This design was run with modified .lib files in place of the original ASAP7 PDK's. Gate delays, capacitances and power were changed (see the excerpt below), so these are not the results of the original ASAP7. The PDK's .lef, .gds and wire RC files are unchanged.

### src/rtl/lane_scanner_pkg.sv
// Shared types and helpers for lane_scanner: FSM state encoding, mode constants
// and the lane-index width function.
package lane_scanner_pkg;

    typedef enum logic [1:0] {
        ST_IDLE   = 2'd0,
        ST_MANUAL = 2'd1,
        ST_AUTO   = 2'd2
    } state_t;

    localparam logic MODE_MANUAL = 1'b0;
    localparam logic MODE_AUTO   = 1'b1;

    // Index width is max(1, clog2(lanes)) so a 2-lane scanner still gets one bit.
    function automatic int idx_width(input int lanes);
        return (lanes > 2) ? $clog2(lanes) : 1;
    endfunction

endpackage

### src/rtl/lane_scanner_dwell_counter.sv
// Dwell timer: counts enabled cycles since the last clear and pulses tick on the
// DWELL-th one, clearing itself on that same edge.
module dwell_counter #(
    parameter int DWELL = 50000,
    localparam int CW = $clog2(DWELL + 1)
) (
    input  logic clk,
    input  logic rst,
    input  logic clr,
    input  logic en,
    output logic tick
);

    logic [CW-1:0] r_count;

    assign tick = en && !clr && (r_count == CW'(DWELL - 1));

    always_ff @(posedge clk or posedge rst) begin
        if (rst) begin
            r_count <= '0;
        end else if (clr) begin
            r_count <= '0;
        end else if (en) begin
            r_count <= tick ? '0 : r_count + CW'(1);
        end
    end

endmodule

### src/rtl/lane_scanner.sv
// Registered lane selector: presents one WIDTH-bit field of a packed bus, chosen
// manually by sel or by an automatic dwell-timed scan.
// Optional feature macro: LANE_SCANNER_SNAPSHOT_EN (coherent per-sweep sample in auto mode).
module lane_scanner
    import lane_scanner_pkg::*;
#(
    parameter int LANES = 4,
    parameter int WIDTH = 10,
    parameter int DWELL = 50000,
    localparam int IW = idx_width(LANES)
) (
    input  logic                   clk,
    input  logic                   rst,
    input  logic [LANES*WIDTH-1:0] data_in,
    input  logic                   mode,
    input  logic [IW-1:0]          sel,
    output logic [WIDTH-1:0]       lane_out,
    output logic [IW-1:0]          lane_idx,
    output logic                   lane_valid,
    output logic                   sweep_done
);

    localparam logic [IW-1:0] TOP_IDX = IW'(LANES - 1);

    state_t r_state;
    state_t w_state_next;

    logic [WIDTH-1:0] r_lane_out;
    logic [IW-1:0]    r_lane_idx;
    logic             r_lane_valid;
    logic             r_sweep_done;

    logic             w_cnt_en;
    logic             w_tick;
    logic [IW-1:0]    w_idx_next;
    logic             w_sweep_next;
    logic             w_capture;
    logic [LANES*WIDTH-1:0] w_src;
    logic [WIDTH-1:0] w_fields [LANES];

    always_comb begin
        w_state_next = r_state;
        case (r_state)
            ST_IDLE:   w_state_next = (mode == MODE_AUTO) ? ST_AUTO : ST_MANUAL;
            ST_MANUAL: if (mode == MODE_AUTO)   w_state_next = ST_AUTO;
            ST_AUTO:   if (mode == MODE_MANUAL) w_state_next = ST_MANUAL;
            default:   w_state_next = ST_IDLE;
        endcase
    end

    // The counter only runs while staying in AUTO; entry and exit both clear it.
    assign w_cnt_en = (r_state == ST_AUTO) && (w_state_next == ST_AUTO);

    dwell_counter #(
        .DWELL (DWELL)
    ) u_dwell (
        .clk  (clk),
        .rst  (rst),
        .clr  (!w_cnt_en),
        .en   (w_cnt_en),
        .tick (w_tick)
    );

    always_comb begin
        w_idx_next   = r_lane_idx;
        w_sweep_next = 1'b0;
        w_capture    = 1'b0;
        case (w_state_next)
            ST_MANUAL: begin
                w_idx_next = (sel > TOP_IDX) ? TOP_IDX : sel;
            end
            ST_AUTO: begin
                if (!w_cnt_en) begin
                    w_idx_next = '0;
                    w_capture  = 1'b1;
                end else if (w_tick) begin
                    if (r_lane_idx == TOP_IDX) begin
                        w_idx_next   = '0;
                        w_sweep_next = 1'b1;
                        w_capture    = 1'b1;
                    end else begin
                        w_idx_next = r_lane_idx + IW'(1);
                    end
                end
            end
            default: ;
        endcase
    end

`ifdef LANE_SCANNER_SNAPSHOT_EN
    logic [LANES*WIDTH-1:0] r_snap;

    always_ff @(posedge clk or posedge rst) begin
        if (rst) begin
            r_snap <= '0;
        end else if (w_capture) begin
            r_snap <= data_in;
        end
    end

    // On a capture edge the fresh sample is data_in itself, so read it directly.
    assign w_src = (w_state_next == ST_AUTO && !w_capture) ? r_snap : data_in;
`else
    assign w_src = data_in;
`endif

    generate
        for (genvar gi = 0; gi < LANES; gi++) begin : g_field
            assign w_fields[gi] = w_src[gi*WIDTH +: WIDTH];
        end
    endgenerate

    always_ff @(posedge clk or posedge rst) begin
        if (rst) begin
            r_state      <= ST_IDLE;
            r_lane_out   <= '0;
            r_lane_idx   <= '0;
            r_lane_valid <= 1'b0;
            r_sweep_done <= 1'b0;
        end else begin
            r_state      <= w_state_next;
            r_lane_out   <= w_fields[w_idx_next];
            r_lane_idx   <= w_idx_next;
            // Keyed on the current state so the IDLE cycle after reset reads invalid.
            r_lane_valid <= (r_state != ST_IDLE);
            r_sweep_done <= w_sweep_next;
        end
    end

    assign lane_out   = r_lane_out;
    assign lane_idx   = r_lane_idx;
    assign lane_valid = r_lane_valid;
    assign sweep_done = r_sweep_done;

endmodule

### config.mk
export PLATFORM = asap7
export DESIGN_NAME = lane_scanner
export DESIGN_NICKNAME = d
export VERILOG_FILES = /design/src/rtl/lane_scanner_pkg.sv /design/src/rtl/lane_scanner_dwell_counter.sv /design/src/rtl/lane_scanner.sv
export SDC_FILE = /design/constraint.sdc
export NUM_CORES = 1
export LEC_CHECK = 0
export BUFFER_PORTS_ARGS = -buffer_cell BUFx2_ASAP7_75t_R
export CAP_MARGIN = 20
export CORE_ASPECT_RATIO = 1.75
export CORE_UTILIZATION = 35
export CORNER = TC
export DETAILED_ROUTE_END_ITERATION = 7
export HOLD_SLACK_MARGIN = 3.0
export REMOVE_ABC_BUFFERS = 1
export SYNTH_ARGS = -nofsm -noshare
export SYNTH_HDL_FRONTEND = slang
export SYNTH_SLANG_ARGS = --single-unit
export TC_NLDM_LIB_FILES = /design/modified/asap7sc7p5t_AO_RVT_TT_nldm_211120.lib /design/modified/asap7sc7p5t_INVBUF_RVT_TT_nldm_220122.lib /design/modified/asap7sc7p5t_OA_RVT_TT_nldm_211120.lib /design/modified/asap7sc7p5t_SIMPLE_RVT_TT_nldm_211120.lib /design/modified/asap7sc7p5t_SEQ_RVT_TT_nldm_220123.lib
### constraint.sdc
# times in ps, capacitances in fF
create_clock -name clk -period 650 [get_ports clk]
set_input_delay 32.5 -clock clk [delete_from_list [all_inputs] [get_ports clk]]
set_output_delay 32.5 -clock clk [all_outputs]
set_load 3 [all_outputs]
### asap7_excerpts/config.mk
# From asap7/config.mk (excerpt)
# A value set with ?= is a default, which the design's own settings replace.
export DONT_USE_CELLS          = *x1p*_ASAP7* *xp*_ASAP7*
export DONT_USE_CELLS          += SDF* ICG*
export IO_PLACER_H             ?= M4
export IO_PLACER_V             ?= M5
export PLACE_DENSITY ?= 0.60
export MIN_ROUTING_LAYER       ?= M2
export MIN_CLK_ROUTING_LAYER   ?= M4
export MAX_ROUTING_LAYER       ?= M7
### asap7_excerpts/tech.lef
# From asap7/lef/asap7_tech_1x_201209.lef (excerpt)
LAYER M1
  TYPE ROUTING ;
  DIRECTION VERTICAL ;
  PITCH 0.036 ;
  WIDTH 0.018 ;
END M1
LAYER M2
  TYPE ROUTING ;
  DIRECTION HORIZONTAL ;
  WIDTH 0.018 ;
  PITCH 0.045 0.036 ;
END M2
LAYER M3
  TYPE ROUTING ;
  DIRECTION VERTICAL ;
  PITCH 0.036 ;
  WIDTH 0.018 ;
END M3
LAYER M4
  TYPE ROUTING ;
  DIRECTION HORIZONTAL ;
  PITCH 0.048 ;
  WIDTH 0.024 ;
END M4
LAYER M5
  TYPE ROUTING ;
  DIRECTION VERTICAL ;
  PITCH 0.048 ;
  WIDTH 0.024 ;
END M5
LAYER M6
  TYPE ROUTING ;
  DIRECTION HORIZONTAL ;
  PITCH 0.064 ;
  WIDTH 0.032 ;
END M6
LAYER M7
  TYPE ROUTING ;
  DIRECTION VERTICAL ;
  PITCH 0.064 ;
  WIDTH 0.032 ;
  TYPE ROUTING ;
  DIRECTION VERTICAL ;
END M7
# From asap7/lef/asap7sc7p5t_28_R_1x_220121a.lef (excerpt)
SITE asap7sc7p5t
  CLASS CORE ;
  SIZE 0.054 BY 0.270 ;
END asap7sc7p5t
### asap7_excerpts/setRC.tcl
# From asap7/setRC.tcl (excerpt)
# Resistance in kohm and capacitance in fF, per um of wire. Final timing uses extracted values instead.
set_layer_rc -layer M2 -resistance 4.62311E-02 -capacitance 1.84542E-01
set_layer_rc -layer M3 -resistance 3.63251E-02 -capacitance 1.53955E-01
set_layer_rc -layer M4 -resistance 2.03083E-02 -capacitance 1.89434E-01
set_layer_rc -layer M5 -resistance 1.93005E-02 -capacitance 1.71593E-01
set_layer_rc -layer M6 -resistance 1.18619E-02 -capacitance 1.76146E-01
set_layer_rc -layer M7 -resistance 1.25311E-02 -capacitance 1.47030E-01
set_wire_rc -signal -resistance 3.23151E-02 -capacitance 1.73323E-01
set_wire_rc -clock -resistance 5.13971E-02 -capacitance 1.44549E-01
### asap7_excerpts/modified/cells.lib
/* Modified .lib (not the original ASAP7 values) */
/* An excerpt, not the whole library; the values are the modified ones that the flow read. It holds,
   for a selection of cell families, the type with the most total area after synthesis (run 1). Some
   cells of the worst setup path after synthesis (run 1) are included. Some of that path's arcs have
   their delay table, with only the index points near the path's slews and loads. Of an arc's
   conditions, only those that set its delay on the path are kept. Further tables are examples, with
   their first few index points only. Units and nominal conditions, the same in each file, are given
   once. Other cells, attributes and tables are omitted. */
/* /design/modified/asap7sc7p5t_AO_RVT_TT_nldm_211120.lib (modified) */
library (asap7sc7p5t_AO_RVT_TT_nldm_211120) {
  delay_model : table_lookup;
  capacitive_load_unit (1,ff);
  leakage_power_unit : "1pW";
  time_unit : "1ps";
  voltage_unit : "1V";
  nom_voltage : 0.7;
  lu_table_template (delay_template_7x7_x1) {
    variable_1 : input_net_transition;
    variable_2 : total_output_net_capacitance;
  }
  power_lut_template (power_template_7x7_x1) {
    variable_1 : input_transition_time;
    variable_2 : total_output_net_capacitance;
  }
  cell (AOI211x1_ASAP7_75t_R) {
    area : 0.17496;
    pin (Y) {
      direction : output;
      function : "(!A1 * !B * !C) + (!A2 * !B * !C)";
      timing () {
        related_pin : "C";
        timing_sense : negative_unate;
        timing_type : combinational;
        when : "(!A1 * A2 * !B)";
        cell_fall (delay_template_7x7_x1) {
          index_1 ("20, 40, 80");
          index_2 ("0.72, 1.44, 2.88");
          values ( \
            "15.9674, 20.0062, 26.5612", \
            "21.0842, 26.5954, 35.1243", \
            "27.8393, 35.3645, 47.2206" \
          );
        }
      }
    }
    pin (A1) {
      direction : input;
      capacitance : 0.772071;
    }
    pin (A2) {
      direction : input;
      capacitance : 0.850755;
    }
    pin (B) {
      direction : input;
      capacitance : 0.827832;
    }
    pin (C) {
      direction : input;
      capacitance : 0.906339;
    }
  }
  cell (AOI21x1_ASAP7_75t_R) {
    area : 0.11664;
    leakage_power () {
      value : 121.881;
    }
    pin (Y) {
      direction : output;
      function : "(!A1 * !B) + (!A2 * !B)";
      internal_power () {
        related_pin : "B";
        when : "(!A1 * !A2)";
        rise_power (power_template_7x7_x1) {
          index_1 ("5, 10, 20");
          index_2 ("0.36, 0.72, 1.44");
          values ( \
            "0.210535, 0.213811, 0.217809", \
            "0.205767, 0.209841, 0.213527", \
            "0.205549, 0.205499, 0.206778" \
          );
        }
      }
    }
    pin (A1) {
      direction : input;
      capacitance : 1.04577;
    }
    pin (A2) {
      direction : input;
      capacitance : 0.905492;
    }
    pin (B) {
      direction : input;
      capacitance : 1.06631;
    }
  }
}
/* /design/modified/asap7sc7p5t_INVBUF_RVT_TT_nldm_220122.lib (modified) */
library (asap7sc7p5t_INVBUF_RVT_TT_nldm_211120) {
  lu_table_template (delay_template_7x7_x1) {
    variable_1 : input_net_transition;
    variable_2 : total_output_net_capacitance;
  }
  cell (BUFx2_ASAP7_75t_R) {
    area : 0.0729;
    leakage_power () {
      value : 132.333;
    }
    pin (Y) {
      direction : output;
      function : "A";
    }
    pin (A) {
      direction : input;
      capacitance : 0.667849;
    }
  }
  cell (BUFx6f_ASAP7_75t_R) {
    area : 0.1458;
    pin (Y) {
      direction : output;
      function : "A";
      timing () {
        related_pin : "A";
        timing_sense : positive_unate;
        timing_type : combinational;
        cell_rise (delay_template_7x7_x1) {
          index_1 ("40, 80, 160");
          index_2 ("5.76, 11.52");
          values ( \
            "36.7074, 42.4956", \
            "46.0405, 51.9294", \
            "58.4574, 64.6461" \
          );
        }
      }
    }
    pin (A) {
      direction : input;
      capacitance : 1.50359;
    }
  }
  cell (INVx1_ASAP7_75t_R) {
    area : 0.04374;
    leakage_power () {
      value : 52.6936;
    }
    pin (Y) {
      direction : output;
      function : "!A";
      timing () {
        related_pin : "A";
        timing_sense : negative_unate;
        timing_type : combinational;
        cell_rise (delay_template_7x7_x1) {
          index_1 ("5, 10");
          index_2 ("0.72, 1.44, 2.88");
          values ( \
            "6.42365, 9.15236, 14.4852", \
            "8.0904, 10.8028, 16.101" \
          );
        }
      }
    }
    pin (A) {
      direction : input;
      capacitance : 0.632327;
    }
  }
}
/* /design/modified/asap7sc7p5t_OA_RVT_TT_nldm_211120.lib (modified) */
library (asap7sc7p5t_OA_RVT_TT_nldm_211120) {
  lu_table_template (delay_template_7x7_x1) {
    variable_1 : input_net_transition;
    variable_2 : total_output_net_capacitance;
  }
  cell (OA211x2_ASAP7_75t_R) {
    area : 0.11664;
    leakage_power () {
      value : 190.135;
    }
    pin (Y) {
      direction : output;
      function : "(A1 * B * C) + (A2 * B * C)";
    }
    pin (A1) {
      direction : input;
      capacitance : 0.546663;
    }
    pin (A2) {
      direction : input;
      capacitance : 0.578937;
    }
    pin (B) {
      direction : input;
      capacitance : 0.441069;
    }
    pin (C) {
      direction : input;
      capacitance : 0.452988;
    }
  }
  cell (OA31x2_ASAP7_75t_R) {
    area : 0.2187;
    pin (Y) {
      direction : output;
      function : "(A1 * B1) + (A2 * B1) + (A3 * B1)";
      timing () {
        related_pin : "A1";
        timing_sense : positive_unate;
        timing_type : combinational;
        cell_fall (delay_template_7x7_x1) {
          index_1 ("20, 40, 80");
          index_2 ("1.44, 2.88");
          values ( \
            "24.5407, 27.6847", \
            "27.5982, 30.8067", \
            "31.839, 35.1756" \
          );
        }
      }
    }
    pin (A1) {
      direction : input;
      capacitance : 0.987567;
    }
    pin (A2) {
      direction : input;
      capacitance : 0.992675;
    }
    pin (A3) {
      direction : input;
      capacitance : 1.19128;
    }
    pin (B1) {
      direction : input;
      capacitance : 0.562016;
    }
  }
}
/* /design/modified/asap7sc7p5t_SIMPLE_RVT_TT_nldm_211120.lib (modified) */
library (asap7sc7p5t_SIMPLE_RVT_TT_nldm_211120) {
  lu_table_template (delay_template_7x7_x1) {
    variable_1 : input_net_transition;
    variable_2 : total_output_net_capacitance;
  }
  power_lut_template (power_template_7x7_x1) {
    variable_1 : input_transition_time;
    variable_2 : total_output_net_capacitance;
  }
  cell (AND3x1_ASAP7_75t_R) {
    area : 0.08748;
    leakage_power () {
      value : 97.7372;
    }
    pin (Y) {
      direction : output;
      function : "(A * B * C)";
      timing () {
        related_pin : "A";
        timing_sense : positive_unate;
        timing_type : combinational;
        cell_rise (delay_template_7x7_x1) {
          index_1 ("5, 10");
          index_2 ("0.72, 1.44, 2.88");
          values ( \
            "19.7129, 23.117, 28.9388", \
            "20.8791, 24.3258, 30.0807" \
          );
        }
      }
      internal_power () {
        related_pin : "C";
        rise_power (power_template_7x7_x1) {
          index_1 ("5, 10");
          index_2 ("0.72, 1.44");
          values ( \
            "0.0855733, 0.0893062", \
            "0.0827593, 0.0863211" \
          );
        }
      }
    }
    pin (A) {
      direction : input;
      capacitance : 0.684116;
    }
    pin (B) {
      direction : input;
      capacitance : 0.641497;
    }
    pin (C) {
      direction : input;
      capacitance : 0.640656;
    }
  }
  cell (NAND2x1_ASAP7_75t_R) {
    area : 0.08748;
    leakage_power () {
      value : 132.291;
    }
    pin (Y) {
      direction : output;
      function : "(!A) + (!B)";
      timing () {
        related_pin : "A";
        timing_sense : negative_unate;
        timing_type : combinational;
        cell_rise (delay_template_7x7_x1) {
          index_1 ("5, 10, 20");
          index_2 ("0.72, 1.44, 2.88");
          values ( \
            "14.7355, 18.9446, 27.1544", \
            "17.1713, 21.5187, 29.701", \
            "22.366, 26.6314, 34.9151" \
          );
        }
      }
    }
    pin (A) {
      direction : input;
      capacitance : 0.940674;
    }
    pin (B) {
      direction : input;
      capacitance : 0.940814;
    }
  }
  cell (NOR2x1_ASAP7_75t_R) {
    area : 0.08748;
    leakage_power () {
      value : 112.426;
    }
    pin (Y) {
      direction : output;
      function : "(!A * !B)";
      timing () {
        related_pin : "A";
        timing_sense : negative_unate;
        timing_type : combinational;
        cell_rise (delay_template_7x7_x1) {
          index_1 ("5, 10, 20");
          index_2 ("0.72, 1.44");
          values ( \
            "13.1995, 17.1897", \
            "15.338, 19.3596", \
            "18.7332, 23.2083" \
          );
        }
      }
    }
    pin (A) {
      direction : input;
      capacitance : 1.04141;
    }
    pin (B) {
      direction : input;
      capacitance : 1.05787;
    }
  }
  cell (OR3x1_ASAP7_75t_R) {
    area : 0.08748;
    leakage_power () {
      value : 96.8108;
    }
    pin (Y) {
      direction : output;
      function : "(A) + (B) + (C)";
    }
    pin (A) {
      direction : input;
      capacitance : 0.774877;
    }
    pin (B) {
      direction : input;
      capacitance : 0.724511;
    }
    pin (C) {
      direction : input;
      capacitance : 0.724886;
    }
  }
  cell (OR4x1_ASAP7_75t_R) {
    area : 0.10206;
    pin (Y) {
      direction : output;
      function : "(A) + (B) + (C) + (D)";
      timing () {
        related_pin : "C";
        timing_sense : positive_unate;
        timing_type : combinational;
        cell_fall (delay_template_7x7_x1) {
          index_1 ("10, 20, 40");
          index_2 ("1.44, 2.88");
          values ( \
            "37.3944, 43.4066", \
            "39.2479, 45.2438", \
            "42.7471, 48.7332" \
          );
        }
      }
    }
    pin (A) {
      direction : input;
      capacitance : 0.780989;
    }
    pin (B) {
      direction : input;
      capacitance : 0.72293;
    }
    pin (C) {
      direction : input;
      capacitance : 0.717588;
    }
    pin (D) {
      direction : input;
      capacitance : 0.743074;
    }
  }
  cell (TIEHIx1_ASAP7_75t_R) {
    area : 0.04374;
    leakage_power () {
      value : 0.850528;
    }
    pin (H) {
      direction : output;
      function : "1";
    }
  }
  cell (XOR2x2_ASAP7_75t_R) {
    area : 0.16038;
    leakage_power () {
      value : 196.222;
    }
    pin (Y) {
      direction : output;
      function : "(A * !B) + (!A * B)";
      timing () {
        related_pin : "A";
        timing_sense : positive_unate;
        timing_type : combinational;
        when : "!B";
        cell_rise (delay_template_7x7_x1) {
          index_1 ("5, 10, 20");
          index_2 ("1.44, 2.88, 5.76");
          values ( \
            "23.7412, 27.7677, 34.6683", \
            "24.9845, 29.0082, 35.9087", \
            "27.2898, 31.2947, 38.1711" \
          );
        }
      }
    }
    pin (A) {
      direction : input;
      capacitance : 1.17867;
    }
    pin (B) {
      direction : input;
      capacitance : 1.2442;
    }
  }
}
/* /design/modified/asap7sc7p5t_SEQ_RVT_TT_nldm_220123.lib (modified) */
library (asap7sc7p5t_SEQ_RVT_TT_nldm_220123) {
  lu_table_template (delay_template_7x7) {
    variable_1 : input_net_transition;
    variable_2 : total_output_net_capacitance;
  }
  power_lut_template (passive_power_template_7x1) {
    variable_1 : input_transition_time;
  }
  cell (DFFASRHQNx1_ASAP7_75t_R) {
    area : 0.37908;
    leakage_power () {
      value : 300.097;
    }
    pin (QN) {
      direction : output;
      function : "IQN";
      timing () {
        related_pin : "CLK";
        timing_sense : non_unate;
        timing_type : rising_edge;
        cell_fall (delay_template_7x7) {
          index_1 ("5, 10, 20");
          index_2 ("1.44, 2.88, 5.76, 11.52");
          values ( \
            "86.6182, 100.152, 120.161, 152.367", \
            "89.1883, 102.729, 122.738, 154.951", \
            "94.1932, 107.736, 127.749, 159.965" \
          );
        }
      }
    }
    pin (CLK) {
      direction : input;
      capacitance : 0.444383;
      internal_power () {
        when : "(!D * !RESETN * !SETN * !QN)";
        rise_power (passive_power_template_7x1) {
          index_1 ("5, 10");
          values ( \
            "0.248323, 0.24562" \
          );
        }
      }
    }
    pin (D) {
      direction : input;
      capacitance : 0.539212;
    }
    pin (RESETN) {
      direction : input;
      capacitance : 0.710198;
    }
    pin (SETN) {
      direction : input;
      capacitance : 1.03627;
    }
    ff (IQN,IQNN) {
      clear : "!SETN";
      clocked_on : "CLK";
      next_state : "!D";
      preset : "!RESETN";
    }
  }
}
# results with the modified .lib
### Yosys cells after proc, flatten, opt, wreduce, memory -nomap -nowiden

Index checks and enable logic that the tools add are counted.

| cells by class | value |
|---|---|
| add/subtract/negate cells | 2 |
| equality and inequality tests | 6 |
| muxes and demuxes | 17 |
| reduce and logical (&&, ||, !) cells | 4 |
| bitwise gates (word level) | 1 |
| magnitude comparators | 1 |

Operators by type and width:

| operator | count |
|---|---|
| $mux 16 | 2 |
| $bmux 10 s2 | 1 |
| $mux 10 | 2 |
| $add 16x1->16 const B | 1 |
| $eq 16x16->1 const B | 1 |
| $mux 2 | 6 |
| $eq 2x2->1 const B | 3 |
| $pmux 2 s3 | 1 |
| $eq 2x1->1 const B | 2 |
| $mux 1 | 4 |
| $pmux 2 s2 | 1 |
| $ge 3x3->1 const B | 1 |
| $not 2->3 | 1 |
| $add 2x1->2 const B | 1 |
| $logic_and 1x1->1 | 2 |
| $logic_not 2->1 | 1 |
| $reduce_bool 2->1 | 1 |

| word-level totals | value |
|---|---|
| register bits | 32 |
| word-level logic and storage cells | 37 |
| output and inout port bits | 14 |
| input port bits | 45 |

### Logic depth before layout (Yosys ltp)

Gate-level depths: netlist (run 1).

| logic depth | value |
|---|---|
| depth in word-level cells | 12 |
| gate-level depth with buffers | 8 |
| depth with buffers taken out | 6 |

### Cells and area by module

From an unflattened synthesis (run 1), not the netlist that was laid out.

| second synthesis, totals | value |
|---|---|
| cells, all modules | 211 |
| area, all modules | 29.962 um^2 |

Modules (own cells, without submodules):

| module | cells an instance | area each (um^2) | seq. area each (um^2) | instances |
|---|---|---|---|---|
| lane_scanner | 123 | 16.680 | 6.065 | 1 |
| dwell_counter | 88 | 13.282 | 6.065 | 1 |

### Worst setup path after synthesis (run 1)

Ideal clock, no wire load.

| timing | value |
|---|---|
| path kind | flip-flop to flip-flop |
| start | register u_dwell.r_count[1] |
| end | register r_lane_out[0] (netlist: lane_out[0]) |
| stages on the path, launching flop included | 8 |
| path buffers | 1 |
| period minus slack after synthesis | 405.0 ps |
| data arrival time | 365.1 ps |
| data required time | 610.1 ps |
| path slack | 245.0 ps |
| library setup time | 39.9 ps |
| cell sequence | DFFASRHQNx1 -> OR4x1 -> OR4x1 -> OA31x2 -> AOI221x1 -> BUFx6f -> AOI211x1 -> AOI21x1 |

| on the way | value |
|---|---|
| longest elaborated chain between the ends | 9 |

RTL lines:

| what | RTL line | text |
|---|---|---|
| from (decl) | lane_scanner_dwell_counter.sv:14 | `logic [CW-1:0] r_count;` |
| from (signal assigned) | lane_scanner_dwell_counter.sv:24 | `r_count <= tick ? '0 : r_count + CW'(1);` |
| $eq 16x16->1 | lane_scanner_dwell_counter.sv:16 | `assign tick = en && !clr && (r_count == CW'(DWELL - 1));` |
| $logic_and 1x1->1 | lane_scanner_dwell_counter.sv:16 |  |
| $mux 2 | lane_scanner.sv:76 | `end else if (w_tick) begin` |
| $mux 2 | lane_scanner.sv:73 | `if (!w_cnt_en) begin` |
| $pmux 2 s2 | lane_scanner.sv:68 | `case (w_state_next)` |
| $not 2->3 (not written as such) | lane_scanner.sv:122 | `r_lane_out <= w_fields[w_idx_next];` |
| $bmux 10 s2 | lane_scanner.sv:122 |  |
| $mux 10 (not written as such) (2 in series) | lane_scanner.sv:122 |  |
| to (signal assigned) | lane_scanner.sv:122 |  |
| to (decl) | lane_scanner.sv:28 | `logic [WIDTH-1:0] r_lane_out;` |

No other way between the ends. The select of a mux whose other input is x is not followed.

### Final worst setup path (run 1)

| timing | value |
|---|---|
| start | register r_state[1] |
| end | register r_lane_out[5] (netlist: lane_out[5]) |

| on the way | value |
|---|---|
| longest elaborated chain between the ends | 12 |
| elaborated cells on any way between the ends | 17 |
| classes of those cells | eq/ne (4); mux (9); bitwise (1); reduce/logical (3) |

RTL lines:

| what | RTL line | text |
|---|---|---|
| from (decl) | lane_scanner.sv:25 | `state_t r_state;` |
| from (signal assigned) | lane_scanner.sv:121 | `r_state <= w_state_next;` |
| $eq 2x2->1 (tied with other cells) | lane_scanner.sv:43, lane_scanner.sv:52 |  |
| $pmux 2 s3 | lane_scanner.sv:43 | `case (r_state)` |
| $eq 2x2->1 | lane_scanner.sv:52, lane_scanner.sv:68 |  |
| $logic_and 1x1->1 | lane_scanner.sv:52 | `assign w_cnt_en = (r_state == ST_AUTO) && (w_state_next == ST_AUTO);` |
| $logic_and 1x1->1 | lane_scanner_dwell_counter.sv:16 |  |
| $mux 2 | lane_scanner.sv:76 |  |
| $mux 2 | lane_scanner.sv:73 |  |
| $pmux 2 s2 * | lane_scanner.sv:68 |  |
| $not 2->3 (not written as such) * | lane_scanner.sv:122 |  |
| $bmux 10 s2 * | lane_scanner.sv:122 |  |
| $mux 10 (not written as such) * (2 in series) | lane_scanner.sv:122 |  |

Mark *: on every way between the ends. The rest lies on a longest branch, timed or not. The select of a mux whose other input is x is not followed.

### The excerpt's cells in the synthesized netlist (run 1)

Cells by type:

| cell | count | area (um^2) |
|---|---|---|
| DFFASRHQNx1 | 32 | 12.131 |
| AOI21x1 | 20 | 2.333 |
| AND3x1 | 22 | 1.925 |
| AOI211x1 | 10 | 1.750 |
| OA211x2 | 12 | 1.400 |
| INVx1 | 24 | 1.050 |
| NAND2x1 | 12 | 1.050 |
| OR3x1 | 8 | 0.700 |
| BUFx2 | 9 | 0.656 |
| OA31x2 | 3 | 0.656 |
| XOR2x2 | 4 | 0.642 |
| OR4x1 | 3 | 0.306 |
| BUFx6f | 2 | 0.292 |
| NOR2x1 | 3 | 0.262 |
| TIEHIx1 | 1 | 0.044 |
| other types (14) | 55 | 6.255 |
| all cells | 220 | 31.449 |

### Cell delays on the worst setup path before layout (run 1)

Ideal clock, no wire load.

| launch | value |
|---|---|
| path kind | flip-flop to flip-flop |
| launch clock arrival | 0.0 ps |

Arcs:

| cell | timing arc | edges | slew at the input (ps) | fanout | load capacitance (fF) | cell delay (ps) |
|---|---|---|---|---|---|---|
| DFFASRHQNx1 | CLK to QN | rise to fall | 0.0 | 6 | 5.69 | 117.1 |
| OR4x1 | B to Y | fall to fall | 83.5 | 3 | 2.29 | 52.9 |
| OR4x1 | C to Y | fall to fall | 24.0 | 3 | 2.60 | 44.8 |
| OA31x2 | A1 to Y | fall to fall | 25.1 | 1 | 0.82 | 24.0 |
| AOI221x1 | C to Y | fall to rise | 10.0 | 3 | 3.08 | 36.6 |
| BUFx6f | A to Y | rise to rise | 68.5 | 10 | 9.19 | 46.8 |
| AOI211x1 | C to Y | rise to fall | 26.2 | 1 | 1.06 | 19.7 |
| AOI21x1 | B to Y | fall to rise | 37.7 | 1 | 0.54 | 23.1 |

| at the end point | value |
|---|---|
| data arrival time | 365.1 ps |
| data required time | 610.1 ps |
| path slack | 245.0 ps |

# results with the modified .lib
==> results.cfg, run 1 <==
[hold_path]
hp-start = mode
hp-class = input port to flip-flop
holdPathStages = 3
hold_end = r_state[1]$_DFF_PP0_

[floorplanning]
die_h_um = 14.5
ioPinCount = 59
placementRows = 46
core_um2 = 88.5
fp.dieW_um = 9.17
start_util = 0.355
die-area_um2 = 133

[setup_path]
rr_endpoint = lane_out[5]$_DFF_PP0_
r2r_slack_ps = 123
crit_required_ps = 704
critPathCaptureType = flip-flop
worstSetupStartpointType = flip-flop
worstReg2RegStart = r_state[1]$_DFF_PP0_
crit_type = flip-flop to flip-flop
reg2reg_depth = 7
arrival_ps = 582
critPathMaxFanout = 18

[routing]
drtPass1Iterations = 3
ant_nets = 0
first_iter_violations = 83
wl_m4_um = 52
wl_m3_um = 404
vias = 2489
drcViolationCount = 0
wl_m2_um = 223
finalWirelength_um = 715
wl_per_cell_um = 1.69
via_per_inst = 5.90

[final_layout]
drive_gt1_frac = 0.412
num_antenna_cells = 0
final_nets = 374
synthToLayoutAreaGrowth_pct = 31.0
final_core_util = 0.465

[logic_synthesis]
yosysMostFrequentCell = DFFASRHQNx1
yosysUniqueCellTypes = 29
synth_top_area_share = 0.386
async_flop_share = 1.00
synth-warning-count = 1
synth_area_um2 = 31.4
synthTopCellsByArea = DFFASRHQNx1 (39%), AOI21x1 (7.4%), AND3x1 (6.1%)
synthTopCellsByCount = DFFASRHQNx1 (32), INVx1 (24), AND3x1 (22), AND2x2 (20), AOI21x1 (20)
synthCells = 220
seq_area_frac_synth = 0.386
ys_ff_latch = 32
yosysTopAreaCell = DFFASRHQNx1
ys.flop_type = DFFASRHQNx1
syn_avg_cell_area_um2 = 0.143

[sta]
min_period_ps = 527
maxSlewHeadroom = 0.239
fin_crit_sh = 0.811
rsz0062_at_grt = false
slew_viol_final = 0
hold_violations = 0
fmax_mhz = 1900
finalSetupTns_ps = 0
max_slew.worst_pin.slew_ps = 243
finClkSkew_ps = 4.58
setup_viol = 0

[clock_tree]
clock_latency_ps = 77
cts_tree = done
cts_buffer_depth = 2
cts_root_buf = BUFx4
numCtsBuffers = 5
cts_resized = 0
clkTransAtPathRegs_ps = 27
cts_sinks = 32
cts.htree.levels = 2

[place]
dp_hpwl_um = 539
routabilityCongestion = 0.522
io_buffers = 58

[global_route]
grt_max_degree = 33
grt_pass1_vias = 2496
grt_overflow = 0
grt_usage = 0.0685
grt_pass1_wl_um = 1160

[run_status]
outcome = completed

[power]
vdd_drop_max_mv = 0.974
power.density_nw_per_um2 = 4910
p_leak_nw = 26.5

[run]
cap_violations = 0
[metal layers]
metal	up-vias	track usage	part of all wire
M7	-	0	0
M6	0	0	0
M5	0	0.0299	0.049
M4	37	0.0214	0.073
M3	121	0.163	0.57
M2	1351	0.115	0.31
M1	980	-	-
[area by class of cell]
type	count	area (um^2)
fill	484	47.3
multi-input combinational	150	17.1
sequential	32	12.1
timing repair buffer	84	6.15
tap	92	2.68
tie	32	1.40
inverter	24	1.05
clock buffer	6	0.627
clock inverter	2	0.0875
[metrics by stage]
step	setup WS (ps)	hold WS, ps	power [mW]	instance area (um^2)	instances
final	123	6.01	0.202	41.2	422
after global routing	107	3.67	0.210	41.2	422
after CTS	124	3.82	0.203	41.2	422
after detailed placement	159	68.9	0.151	38.7	390
after global placement	162	68.2	0.151	38.7	390
after floorplan	104	32.8	0.123	31.6	238
[repair_timing]
action	in CTS	in global routing
setup buffers	0	0
endpoints found under the hold margin	44	0
hold buffers	24	0
[kinds of logic (layout without fill, tap and decap cells)]
group	count (synthesis)	after routing	synth area share
DFF	32	32	0.386
xor gates and xnor gates	4	4	0.0204
and+or+nand+nor	80	80	0.232
AOI/OAI and AO/OA	66	66	0.290
buffers and inverters	37	116	0.0705
other	1	32	0.00139
[sequential cells by signal, indices dropped and copies added (netlist names)]
| name | flops |
|---|---|
| r_state | 2 |
| lane_out | 10 |
| lane_idx | 2 |
| sweep_done | 1 |
| u_dwell.r_count | 16 |
| lane_valid | 1 |
[worst max-delay path, cell delays in order, from the launching register on]
cell	delay (ps)
DFFASRHQNx1	128
INVx1	29
AND3x1	65
OA21x2	56
AO21x1	90
AOI211x1	66
AOI21x1	32
BUFx2	33
[worst max path at each step]
stage                                       startpoint  slack, ps  cells after the start               endpoint
after floorplan           u_dwell.r_count[0]$_DFF_PP0_        104                      6  lane_out[0]$_DFF_PP0_
after global placement            r_state[1]$_DFF_PP0_        162                      6  lane_out[5]$_DFF_PP0_
after detailed placement          r_state[1]$_DFF_PP0_        159                      6  lane_out[5]$_DFF_PP0_
after CTS                         r_state[1]$_DFF_PP0_        124                      7  lane_out[5]$_DFF_PP0_
after global routing              r_state[1]$_DFF_PP0_        107                      7  lane_out[5]$_DFF_PP0_
final                             r_state[1]$_DFF_PP0_        123                      7  lane_out[5]$_DFF_PP0_
[where the power goes]
part	switching, mW	total [mW]	internal, mW
clock network	0.0197	0.0418	0.0221
logic	0.0578	0.106	0.0485
registers	0.00419	0.0540	0.0498
[placed cells by master (no fill, tap or decap), types with 4 or more instances in the layout]
cell	synthesis	routed
AOI211x1	10	10
XOR2x2	4	4
OR2x2	4	4
AND2x2	20	20
TIEHIx1	1	32
BUFx2	9	82
AO221x1	11	11
OA211x2	12	12
NAND2x1	12	12
AOI21x1	20	20
DFFASRHQNx1	32	32
INVx1	24	26
AND3x1	22	22
BUFx4	1	5
OR3x1	8	8
Note: power is estimated with default switching activity, not from simulation.
==> run 2: changes to the inputs <==
- clock period: 650 -> 485 ps (I/O delays scaled with it)
# results with the modified .lib
==> results.cfg, run 2 (synthesis gave the netlist of run 1 again) <==
[run_status]
outcome = completed

[sta]
layout_setup_ws_ps = 14.5
max_slew.worst_pin.slew_ps = 258
fin_crit_sh = 0.970
finalSetupTns_ps = 0
min_period_ps = 470
slew_viol_final = 0
hold_violations = 0
finClkSkew_ps = 4.05
maxSlewHeadroom = 0.192
setup_viol = 0
rsz0062_at_grt = false
fmax_mhz = 2130

[global_route]
grt_pass1_wl_um = 1240
grt_max_degree = 33
grt_overflow = 0
grt_usage = 0.0735
grt_pass1_vias = 2801

[setup_path]
critPathCaptureType = flip-flop
crit_required_ps = 553
arrival_ps = 539
crit_type = flip-flop to flip-flop
critPathMaxFanout = 11
worstSetupStartpointType = flip-flop

[run]
cap_violations = 0

[routing]
first_iter_violations = 36
vias = 2689
drcViolationCount = 0
drtPass1Iterations = 4
ant_nets = 0
via_per_inst = 5.90
finalWirelength_um = 765
wl_per_cell_um = 1.68

[power]
power.density_nw_per_um2 = 6340
p_leak_nw = 29.5
vdd_drop_max_mv = 1.45

[final_layout]
design_area_um2 = 43.8
fillers = 501
final_common_cell = BUFx2
largest_register_ffs = 16
regArea_um2 = 12.1
largest_register = u_dwell.r_count
layout_common_cells = BUFx2 (111), DFFASRHQNx1 (32), TIEHIx1 (32)
num_antenna_cells = 0
multi_input_area_um2 = 17.1
final_nets = 408
synthToLayoutAreaGrowth_pct = 39.3
drive_gt1_frac = 0.467

[floorplanning]
ioPinCount = 59
fp.dieW_um = 9.17
start_util = 0.355
die-area_um2 = 133
die_h_um = 14.5
placementRows = 46
core_um2 = 88.5

[place]
routabilityCongestion = 0.508
placed_area_um2 = 39.2
dp_hpwl_um = 564
io_buffers = 58
place_ws_ps = 37.9

[clock_tree]
cts_sinks = 32
cts.htree.levels = 2
cts_tree = done
numCtsBuffers = 5
clock_latency_ps = 77
cts_buffer_depth = 2
cts_root_buf = BUFx4
clkTransAtPathRegs_ps = 26
cts_resized = 0

[hold_path]
hp-class = input port to flip-flop
run 2: cell count changes in the layout (fill, tap and decap cells not counted), sizes merged:
cell	previous run	this run
BUF	90	124
run 2: worst paths after layout:
path / startpoint / endpoint / slack [ps] / depth (start not counted)
worst max register to register: u_dwell.r_count[0]$_DFF_PP0_ / lane_out[7]$_DFF_PP0_ / 15 / 7
worst max-delay path: u_dwell.r_count[0]$_DFF_PP0_ / lane_out[7]$_DFF_PP0_ / 15 / 7
worst min register to register: lane_idx[1]$_DFF_PP0_ / sweep_done$_DFF_PP0_ / 102 / 2
min in group asynchronous: rst / u_dwell.r_count[3]$_DFF_PP0_ / 10 / 3
max in group asynchronous: rst / lane_out[5]$_DFF_PP0_ / 418 / 3
worst min-delay path: data_in[23] / lane_out[3]$_DFF_PP0_ / 8 / 4
run 2: what timing repair did:
item / 4_1_cts / 5_1_grt
hold buffers: 53 / 0
hold endpoints to repair: 44 / 0
setup buffers: 0 / 0
run 2: stage by stage:
stage          hold WS (ps)  power, mW  utilization  instances
3_5_place_dp           60.1      0.205        0.443        395
2_1_floorplan          24.6      0.165            -        238
4_1_cts                6.43      0.279        0.495        456
6_report               7.62      0.278        0.495        456
5_1_grt                6.51      0.289        0.495        456
3_3_place_gp           60.3      0.204        0.443        395
run 2: area by class of cell:
class                   count  area share
inverters                  24      0.0240
well taps                  92      0.0613
clock buffers               6      0.0143
tie cells                  32      0.0320
repair buffers            118       0.200
flip-flops and latches     32       0.277
clock inverters             2     0.00200
multi-input cells         150       0.389
run 2: worst max-delay path, cell delays in order, from the launching register on:
cell         delay, ps
DFFASRHQNx1        139
OR4x1               58
OR4x1               47
OA31x2              37
AO21x1              88
AOI21x1             38
BUFx2               37
AOI21x1             13
run 2: power breakdown:
| part | internal, mW | switching, mW | total [mW] |
|---|---|---|---|
| clock | 0.0296 | 0.0256 | 0.0552 |
| sequential | 0.0667 | 0.00607 | 0.0728 |
| combinational | 0.0697 | 0.0802 | 0.150 |
| total | 0.166 | 0.112 | 0.278 |
run 2: routing by layer:
metal / GRT usage / routed length [um] / vias to the layer above
M1: - / - / 1048
M2: 0.114 / 231 / 1451
M3: 0.185 / 444 / 154
M4: 0.0217 / 53 / 36
M5: 0.0299 / 36 / 0
M6: 0 / 0 / 0
M7: 0 / 0 / -
==> run 3: changes to the inputs <==
- REMOVE_ABC_BUFFERS: 1 -> unset
# results with the modified .lib
==> results.cfg, run 3 (synthesis gave the netlist of run 1 again) <==
[sta]
hold_violations = 0
max_slew.worst_pin.slew_ps = 256
finClkSkew_ps = 3.89
slew_viol_final = 0
rsz0062_at_grt = false
min_period_ps = 466
fin_crit_sh = 0.960
finalSetupTns_ps = 0
fmax_mhz = 2150
setup_viol = 0
maxSlewHeadroom = 0.200

[place]
dp.cells = 395
routabilityCongestion = 0.532
io_buffers = 58
dp_hpwl_um = 565

[clock_tree]
cts.htree.levels = 2
numCtsBuffers = 5
clkTransAtPathRegs_ps = 27
postCtsHoldBufs = 53
cts_root_buf = BUFx4
cts_sinks = 32
cts_resized = 0
cts_buffer_depth = 2
cts_tree = done
clock_latency_ps = 78
cts_setup_buffers = 0

[floorplanning]
fp.dieW_um = 9.17
core_um2 = 88.5
start_util = 0.355
die-area_um2 = 133
ioPinCount = 59
die_h_um = 14.5
placementRows = 46

[final_layout]
synthToLayoutAreaGrowth_pct = 39.3
final_cells = 456
largest_register = u_dwell.r_count
largest_register_ffs = 16
layout_common_cells = BUFx2 (111), DFFASRHQNx1 (32), TIEHIx1 (32)
num_antenna_cells = 0
final_nets = 408
drive_gt1_frac = 0.467
final_common_cell = BUFx2

[setup_path]
crit_required_ps = 555
critPathCaptureType = flip-flop
arrival_ps = 536
crit_type = flip-flop to flip-flop
worstSetupStartpointType = flip-flop
critPathMaxFanout = 11

[global_route]
grt_max_degree = 33
grt_usage = 0.0725
grt_pass1_vias = 2649
grt_pass1_wl_um = 1220
grt_overflow = 0

[power]
p_leak_nw = 29.5
power.density_nw_per_um2 = 6340
vdd_drop_max_mv = 1.48

[routing]
routed.top_layer = M5
drcViolationCount = 0
ant_nets = 0
wl_m3_um = 448
vias = 2687
wl_m4_um = 37
drtPass1Iterations = 2
wl_per_cell_um = 1.68
first_iter_violations = 65
via_per_inst = 5.89
wl_m2_um = 248
finalWirelength_um = 768

[run]
cap_violations = 0

[run_status]
outcome = completed

[hold_path]
hp-class = input port to flip-flop
==> run 3: path summary, 6_finish.rpt <==
| path | start | end | slack (ps) | depth (start not counted) |
|---|---|---|---|---|
| setup reg to reg | u_dwell.r_count[0]$_DFF_PP0_ | lane_out[8]$_DFF_PP0_ | 19 | 7 |
| setup / recovery | u_dwell.r_count[0]$_DFF_PP0_ | lane_out[8]$_DFF_PP0_ | 19 | 7 |
| hold reg to reg | r_state[0]$_DFF_PP0_ | lane_valid$_DFF_PP0_ | 106 | 1 |
| hold / removal | data_in[21] | lane_out[1]$_DFF_PP0_ | 6 | 4 |
| min in group asynchronous | rst | lane_out[7]$_DFF_PP0_ | 7 | 3 |
| max in group asynchronous | rst | lane_valid$_DFF_PP0_ | 418 | 3 |
==> run 3: report_power, final <==
| part | internal, mW | leakage (nW) | switching [mW] | total, mW |
|---|---|---|---|---|
| clock network | 0.0296 | 0.781 | 0.0266 | 0.0563 |
| logic | 0.0697 | 23.5 | 0.0793 | 0.149 |
| registers | 0.0667 | 5.28 | 0.00576 | 0.0724 |
| total | 0.166 | 29.5 | 0.112 | 0.278 |
==> run 3: cell type report <==
type	instances	area, um^2
Clock buffer	6	0.627
Multi-Input combinational cell	150	17.1
Fill cell	544	44.7
Timing Repair Buffer	118	8.76
Inverter	24	1.05
Tie cell	32	1.40
Tap cell	92	2.68
Sequential cell	32	12.1
Clock inverter	2	0.0875
==> run 3: through the flow <==
step	hold WS [ps]	power, mW	util	worst slack [ps]	cell area [um^2]
2_1_floorplan	24.6	0.174	-	80.0	32.8
3_3_place_gp	60.4	0.204	0.443	42.0	39.2
3_5_place_dp	60.3	0.204	0.443	37.0	39.2
4_1_cts	4.58	0.279	0.495	20.8	43.8
5_1_grt	4.66	0.289	0.495	8.49	43.8
6_report	6.49	0.278	0.495	19.4	43.8
==> run 3: critical path: stages (launching register included) <==
cell and delay (ps):
DFFASRHQNx1 138, OR4x1 59, OR4x1 48, OA31x2 37
AO21x1 87, AOI21x1 36, BUFx2 37, AOI21x1 13
==> run 3: layer usage <==
| metal | vias up | global-route usage |
|---|---|---|
| M1 | 1048 | - |
| M2 | 1483 | 0.121 |
| M3 | 115 | 0.180 |
| M4 | 41 | 0.0163 |
| M5 | 0 | 0.0295 |
| M6 | 0 | 0 |
| M7 | - | 0 |
